===== src/rtl/servo_pkg.sv =====
// rtl/servo_pkg.sv - shared constants and width helpers for the servo PWM generator
package servo_pkg;

  localparam int CODE_W = 8;

  function automatic int us_cnt_width(input int frame_us);
    return $clog2(frame_us);
  endfunction

  // Pulse width in microseconds; span_us is a parameter, so the product is a constant multiply.
  function automatic logic [31:0] width_us(input logic [CODE_W-1:0] pos,
                                           input int unsigned min_us,
                                           input int unsigned span_us);
    return min_us + ((32'(pos) * span_us) >> 8);
  endfunction

endpackage


===== src/rtl/us_tick_gen.sv =====
// rtl/us_tick_gen.sv - one-cycle tick every DIV clocks (microsecond timebase)
module us_tick_gen #(
  parameter int DIV = 50
) (
  input  logic clk_clk,
  input  logic reset_reset,
  output logic tick
);

  localparam int CW = (DIV > 1) ? $clog2(DIV) : 1;
  localparam logic [CW-1:0] CNT_MAX = CW'(DIV - 1);

  logic [CW-1:0] cnt;

  assign tick = (cnt == CNT_MAX);

  always_ff @(posedge clk_clk) begin
    if (reset_reset) begin
      cnt <= '0;
    end else if (tick) begin
      cnt <= '0;
    end else begin
      cnt <= cnt + 1'b1;
    end
  end

endmodule


===== src/rtl/servo_pwm_gen.sv =====
// rtl/servo_pwm_gen.sv - hobby-servo pulse train from an 8-bit position code, with per-frame slew limit
module servo_pwm_gen
  import servo_pkg::*;
#(
  parameter int CLK_HZ    = 50000000,
  parameter int FRAME_US  = 20000,
  parameter int MIN_US    = 1000,
  parameter int SPAN_US   = 1000,
  parameter int SLEW_STEP = 4,
  parameter int RESET_POS = 128
) (
  input  logic              clk_clk,
  input  logic              reset_reset,
  input  logic [CODE_W-1:0] pwm_control_export,
  input  logic              enable,
  output logic              servo_pwm,
  output logic              frame_tick,
  output logic [CODE_W-1:0] position,
  output logic              busy
);

  localparam int DIV   = CLK_HZ / 1000000;
  localparam int CNT_W = us_cnt_width(FRAME_US);
  localparam logic [CNT_W-1:0]  CNT_MAX = CNT_W'(FRAME_US - 1);
  localparam logic [CODE_W-1:0] POS_RST = CODE_W'(RESET_POS);
  localparam logic [CODE_W-1:0] STEP    = CODE_W'(SLEW_STEP);

  if (MIN_US + SPAN_US >= FRAME_US) begin : g_bad_width
    $fatal(1, "servo_pwm_gen: MIN_US + SPAN_US must be below FRAME_US");
  end
  if (CLK_HZ % 1000000 != 0) begin : g_bad_clk
    $fatal(1, "servo_pwm_gen: CLK_HZ must be a multiple of 1 MHz");
  end
  if (SLEW_STEP >= 256) begin : g_bad_slew
    $fatal(1, "servo_pwm_gen: SLEW_STEP must be below 256");
  end

  logic                 us_tick;
  logic                 frame_end;
  logic [CNT_W-1:0]     us_cnt;
  logic [CODE_W-1:0]    target;
  logic [CODE_W-1:0]    target_next;
  logic [CODE_W-1:0]    position_next;
  logic signed [CODE_W:0] diff;
  logic [CODE_W:0]      mag;
  logic [31:0]          width;

  us_tick_gen #(.DIV(DIV)) u_us_tick (
    .clk_clk     (clk_clk),
    .reset_reset (reset_reset),
    .tick        (us_tick)
  );

  assign frame_end = us_tick && (us_cnt == CNT_MAX);
  assign width     = width_us(position, MIN_US, SPAN_US);

  // The step toward the target only happens when |diff| > STEP, so position cannot wrap.
  always_comb begin
    diff          = $signed({1'b0, pwm_control_export}) - $signed({1'b0, position});
    mag           = diff[CODE_W] ? CODE_W'(0) - diff : diff;
    target_next   = target;
    position_next = position;
    if (frame_end) begin
      target_next = pwm_control_export;
      if (SLEW_STEP == 0 || mag <= {1'b0, STEP}) begin
        position_next = pwm_control_export;
      end else if (diff[CODE_W]) begin
        position_next = position - STEP;
      end else begin
        position_next = position + STEP;
      end
    end
  end

  always_ff @(posedge clk_clk) begin
    if (reset_reset) begin
      us_cnt <= '0;
    end else if (us_tick) begin
      us_cnt <= frame_end ? '0 : us_cnt + 1'b1;
    end
  end

  always_ff @(posedge clk_clk) begin
    if (reset_reset) begin
      target     <= POS_RST;
      position   <= POS_RST;
      busy       <= 1'b0;
      frame_tick <= 1'b0;
      servo_pwm  <= 1'b0;
    end else begin
      target     <= target_next;
      position   <= position_next;
      busy       <= (position_next != target_next);
      frame_tick <= frame_end;
      servo_pwm  <= enable && (32'(us_cnt) < width);
    end
  end

endmodule


===== config.mk =====
export PLATFORM = asap7
export DESIGN_NAME = servo_pwm_gen
export DESIGN_NICKNAME = d
export VERILOG_FILES = /design/src/rtl/servo_pkg.sv /design/src/rtl/us_tick_gen.sv /design/src/rtl/servo_pwm_gen.sv
export SDC_FILE = /design/constraint.sdc
export NUM_CORES = 1
export LEC_CHECK = 0
export ABC_AREA = 1
export BUFFER_PORTS_ARGS = -buffer_cell BUFx2_ASAP7_75t_R
export CAP_MARGIN = 25
export CORE_ASPECT_RATIO = 1.2
export CORE_UTILIZATION = 40
export CORNER = BC
export CTS_BUF_LIST = BUFx8_ASAP7_75t_R
export DETAILED_ROUTE_END_ITERATION = 12
export GPL_ROUTABILITY_DRIVEN = 0
export HOLD_SLACK_MARGIN = 12.0
export PLACE_DENSITY_LB_ADDON = 0.2
export SLEW_MARGIN = 25
export SYNTH_ARGS = -nofsm -noshare
export SYNTH_HDL_FRONTEND = slang
export SYNTH_SLANG_ARGS = --single-unit

===== constraint.sdc =====
# times in ps, capacitances in fF
create_clock -name clk_clk -period 630 [get_ports clk_clk]
set_input_delay 0 -clock clk_clk [delete_from_list [all_inputs] [get_ports clk_clk]]
set_output_delay 0 -clock clk_clk [all_outputs]
set_load 0.5 [all_outputs]

# ---- After elaboration in Yosys (flattened, before gate mapping)
# Cells that the tools add are included.
dict set report totals {
  inputBits 11
  output_inout_bits 11
  regBits 40
  word_cells 29
}
dict set report op_classes {
  addsub 7
  magnitude_cmp 2
  n_mul 1
  n_mux 6
  reduce_logical 3
  eq_ne 3
}
# operator n
set op_table {}
lappend op_table {{$mux 8} 4}
lappend op_table {{$add 15x1->15 const B} 1}
lappend op_table {{$eq 15x15->1 const B} 1}
lappend op_table {{$lt 15x11->1} 1}
lappend op_table {{$mul 8x7->15 const B} 1}
lappend op_table {{$mux 15} 1}
lappend op_table {{$add 10x10->11 const A} 1}
lappend op_table {{$le 9x3->1 const B} 1}
lappend op_table {{$mux 9} 1}
lappend op_table {{$sub 1x9->9 const A} 1}
lappend op_table {{$sub 8x8->9} 1}
lappend op_table {{$add 8x3->8 const B} 1}
lappend op_table {{$ne 8x8->1} 1}
lappend op_table {{$sub 8x3->8 const B} 1}
lappend op_table {{$add 6x1->6 const B} 1}
lappend op_table {{$eq 6x6->1 const B} 1}
lappend op_table {{$logic_and 1x1->1} 2}
lappend op_table {{$reduce_or 2->1} 1}

# ---- Depth between registers and ports, before layout
dict set report logic_depth {
  depth_word 7
  mapped_depth 25
  depth_no_buf 24
}

# ---- Hierarchy
# A second synthesis with hierarchy kept.
dict set report unflattened {
  cells_unflattened 523
  hier_area_um2 60.522
}
# mod area_each_um2 seq_area_each_um2 cells_per_inst n_inst
set modules_own_cells {}
lappend modules_own_cells {servo_pwm_gen 55.943 9.914 490 1}
lappend modules_own_cells {us_tick_gen 4.578 1.750 33 1}

# ---- Worst setup path after synthesis
# Ideal clock, no wire load.
dict set report synth_timing {
  path_kind {reg2reg}
  start {reg position[3]}
  end {reg servo_pwm}
  setup_time_ps 15.2
  t_required_ps 614.8
  period_less_slack_ps 594.5
  t_arrival_ps 579.3
  path_stages_with_launch 22
  slack_ps 35.5
  path_buffers 1
  cell_sequence {DFFHQNx1 > BUFx3 > INVx1 > FAx1 > FAx1 > INVx1 > FAx1 > INVx1 > FAx1 > FAx1 > INVx1 > FAx1 > NOR3x1 > INVx1 > OAI21x1 > NOR2x1 > OAI21x1 > NOR2x1 > OAI21x1 > NAND3x1 > NOR2x1 > AOI21x1}
}
dict set report synth_between {
  elab_chain_cells 4
}
# element line_no
set synth_rtl {}
lappend synth_rtl {{from (decl)} servo_pwm_gen.sv:18} ;# output logic [CODE_W-1:0] position,
lappend synth_rtl {{from (signal assigned)} servo_pwm_gen.sv:92} ;# position <= position_next;
lappend synth_rtl {{$mul 8x7->15} servo_pkg.sv:14} ;# return min_us + ((32'(pos) * span_us) >> 8);
lappend synth_rtl {{$add 10x10->11} servo_pkg.sv:14}
lappend synth_rtl {{$lt 15x11->1} servo_pwm_gen.sv:95} ;# servo_pwm <= enable && (32'(us_cnt) < width);
lappend synth_rtl {{$logic_and 1x1->1} servo_pwm_gen.sv:95}
lappend synth_rtl {{to (signal assigned)} servo_pwm_gen.sv:95}
lappend synth_rtl {{to (decl)} servo_pwm_gen.sv:16} ;# output logic servo_pwm,
# Every way passes these cells.
# A chain may end at the register's enable or synchronous reset.

# ---- Final worst setup path
dict set report layout_timing {
  start {reg position[1]}
  end {reg servo_pwm}
}
# The elaborated chain is that of the path after synthesis.

==> impl_results.md <==
* Crit path largest cell delay at just under 70 ps
* Setup Crit Path Kind: reg -> reg
* Syn Nets at 606
* Die span in y at approximately 16 microns
* Status: finished, final reports clean
* Worst path cell trace: INVx1, FAx1, FAx1, INVx1, FAx1, INVx1, FAx1, FAx1, INVx1, FAx1, INVx1, NOR2x1, NOR3x1, INVx1, OAI21x1, NOR2x1, OAI21x1, NOR2x1, OAI21x1, NAND3x1, NOR2x1, AOI21x1
* Dpl cells at between 600 and 700
* CTS Buffer Depth at 2
* Post-DP HPWL at 908 microns
* Fin nets at 644
* Share of cells above drive strength 1 at between 20% and 30%
* Worst-Margin Slew at 108 ps
* Worst flop-to-flop path startpoint: position[1]$_SDFF_PP0_
* RSZ-0062 raised after global routing: no
* Asr flop ratio synth at 0%
* Final hold violations at 0
* Die ar. at roughly 210 sq um
* Sw frac at between 20% and 30%
* Flop pwr share at about 48%
* WP data arrival at between 600 and 700 ps
* Adder-cell share of the synthesized area at 7.96%
* Final WL at 1110 microns
* Clk Latency, worst-skew pair at 38 ps
* Power Dens Cells at between 2000 and 3000 nW/um^2
* Non-Filler Instances at a little over 700
* Crit share post-route at about nine tenths
* DR WL/cell at 1.55 microns
* Post_cts resized at 0
* Post-synthesis simple-gate area fraction at around a third
* Avg Cell Area, Syn at ~0.11 sq um
* Initial Utilization at about two fifths
* Worst Hold Launch: pwm_control_export[7]
* Tmin final at 575 ps
* TritonRoute pass-1 iters at 3
* Startpoint types: flop
* CP max FO at 6
* Antenna cell count at 0
* Hold WS at 11.2 ps
* CP max stage cell: FAx1
* Switching power at roughly 0.000050 W
* CTS tree: built
* HP Class: in -> reg
* Yosys Warn Count at 1
* # setup viols final at 0
* Seq cells post-synth at 40
* Inserted Clock Buffers at 5
* Clock Power Share at slightly above 40%
* Cell count after synthesis at 572
* Setup TNS at 0 ps
* Boundary Pins at 22
* VDD IR-drop max at approximately 1.4 mV
* Core Box Area at ~160 sq um
* Comb pwr share at between 10% and 20%
* Root Buffer: BUFx8
* Slew Limit Fails at 0
* Combinational family with the most area after synthesis: simple AND/OR/NAND/NOR gates
* Most common cell after layout, fill and taps aside: INVx1
* Required @ worst endpoint at approximately 660 ps
* Clock transition at the registers of the reported paths at approximately 15 ps
* Crit path from: position[1]$_SDFF_PP0_
* Clk sinks at 40
* Largest net degree at the start of global routing at 20
* H-tree depth at 2
* Synth cell types at 42
* Normalized max-slew margin at about two thirds
* Vias in the first global route at 4297
* Area grow syn2layout at 9.60%
* CP Capture Type: flop
* IO buf count at 21
* Post-synthesis compound-gate area fraction at 22.1%
* Rows at 51
* Post-synth top flop: DFFHQNx1
* Commonest non-fill, non-tap cells in the layout: INVx1 (90), NOR2x1 (74), NAND2x1 (66)
* Mapped Area at around 64 sq um
* XOR/XNOR Fraction of Synth Area at around a tenth
* Residual DRC at 0
* Total Routing Usage GR at 6.71%
* Worst Skew at around 2.6 ps
* Global-route wire length before repair at 1890 microns
* Initial DRC count at a little under 60
* Max Clock Freq at between 1500 and 2000 MHz
* Static Leak at slightly below 50 nW
* Via count at approximately 4400
* Seq/Total Area, Yosys at between 10% and 20%
* Gr ovfl total at 0
* Via density at 6.19
* Layout fillers at a little under 900
* Max Cap Viol at 0
* Width of the chip at roughly 14 microns
* Int Pwr at around 0.00015 W
* Final antenna-violating net count at 0
[synth_stat cells, types with 2 or more instances]
cell type  instances  area (sq um)
OAI21x1           37          4.32
BUFx3              4         0.350
OR2x2              2         0.175
NOR3x1             3         0.481
BUFx6f             4         0.583
NAND2x1           66          5.77
AND5x1             3         0.350
DFFHQNx1          40          11.7
OA21x2            16          1.63
AND4x1             5         0.510
BUFx2              8         0.583
NOR2x1            74          6.47
AND2x2            35          3.06
OA211x2            2         0.233
AOI22x1            3         0.437
XOR2x2            31          4.97
AND3x1            24          2.10
NAND3x1            2         0.321
AO21x1            25          2.19
NOR2x2             2         0.292
FAx1              23          4.69
OR4x1              3         0.306
AOI21x1           40          4.67
XNOR2x2            6         0.962
INVx2              4         0.233
AO22x1             2         0.262
NAND2x2            2         0.292
MAJx2              3         0.394
INVx1             90          3.94
[power groups by stage]
stage / logic [W] / registers (W) / clock network, W
6_report: 0.0000206 / 0.0000970 / 0.0000833
5_1_grt: 0.0000216 / 0.0000969 / 0.0000875
4_1_cts: 0.0000207 / 0.0000970 / 0.0000849
3_5_place_dp: 0.0000180 / 0.000100 / 0
3_3_place_gp: 0.0000179 / 0.000100 / 0
2_1_floorplan: 0.0000145 / 0.000100 / 0
[critical path, delay by kind of cell (launching register included)]
family | cells | cell delay [ps]
DFF | 1 | 54
and+or+nand+nor | 6 | 91
adders and majority gates | 6 | 257
buffers and inverters | 6 | 109
AOI/OAI and AO/OA | 4 | 53
[timing repair]
action | 4_1_cts | 5_1_grt
setup buffers | 0 | 0
hold endpoints to repair | 25 | 0
hold buffers | 22 | 0
[stage by stage]
stage | setup slack (ps) | power, W | util, % | cell area, sq um
6_report | 54.6 | 0.000201 | 44.3 | 70.1
5_1_grt | 23.0 | 0.000206 | 44.3 | 70.1
4_1_cts | 50.8 | 0.000203 | 44.3 | 70.1
3_5_place_dp | 48.8 | 0.000118 | 42.5 | 67.3
3_3_place_gp | 59.9 | 0.000118 | 42.5 | 67.3
2_1_floorplan | 35.5 | 0.000115 | - | 64.0
[worst paths after layout]
| check | cells past startpoint | endpoint | slack, ps |
|---|---|---|---|
| max | 22 | servo_pwm$_SDFF_PP0_ | 55 |
| max reg2reg | 22 | servo_pwm$_SDFF_PP0_ | 55 |
| min reg2reg | 1 | us_cnt[1]$_SDFFE_PP0P_ | 40 |
| min | 5 | position[7]$_SDFF_PP1_ | 11 |
[per-layer routing]
metal  wire, microns  vias to the layer above  global-route usage (%)
M6                 0                        0                       0
M2               432                     2461                    14.4
M5                25                        0                    1.51
M7                 0                        -                       0
M3               604                      108                    15.1
M4                44                       18                    1.19
M1                 -                     1829                       -
[kinds of logic after synthesis]
kind of cell             after synthesis
XOR/XNOR                              38
AO/OA/AOI/OAI                        128
buffers and inverters                115
AND/OR/NAND/NOR                      225
flip-flops                            40
adder cells (fa/ha/maj)               26
[area by class of cell]
class	count	area [sq um]	area share, %
Clock buffer	6	1.05	1.50
Multi-Input combinational cell	417	46.1	65.8
Clock inverter	2	0.175	0.250
Sequential cell	40	11.7	16.6
Timing Repair Buffer	48	3.57	5.10
Inverter	98	4.55	6.49
Tap cell	102	2.97	4.24
[state kept, by name, summed over array words and instances (netlist names)]
| signal | flops |
|---|---|
| busy | 1 |
| servo_pwm | 1 |
| u_us_tick.cnt | 6 |
| frame_tick | 1 |
| us_cnt | 15 |
| target | 8 |
| position | 8 |
(Power assumes the default switching activity.)
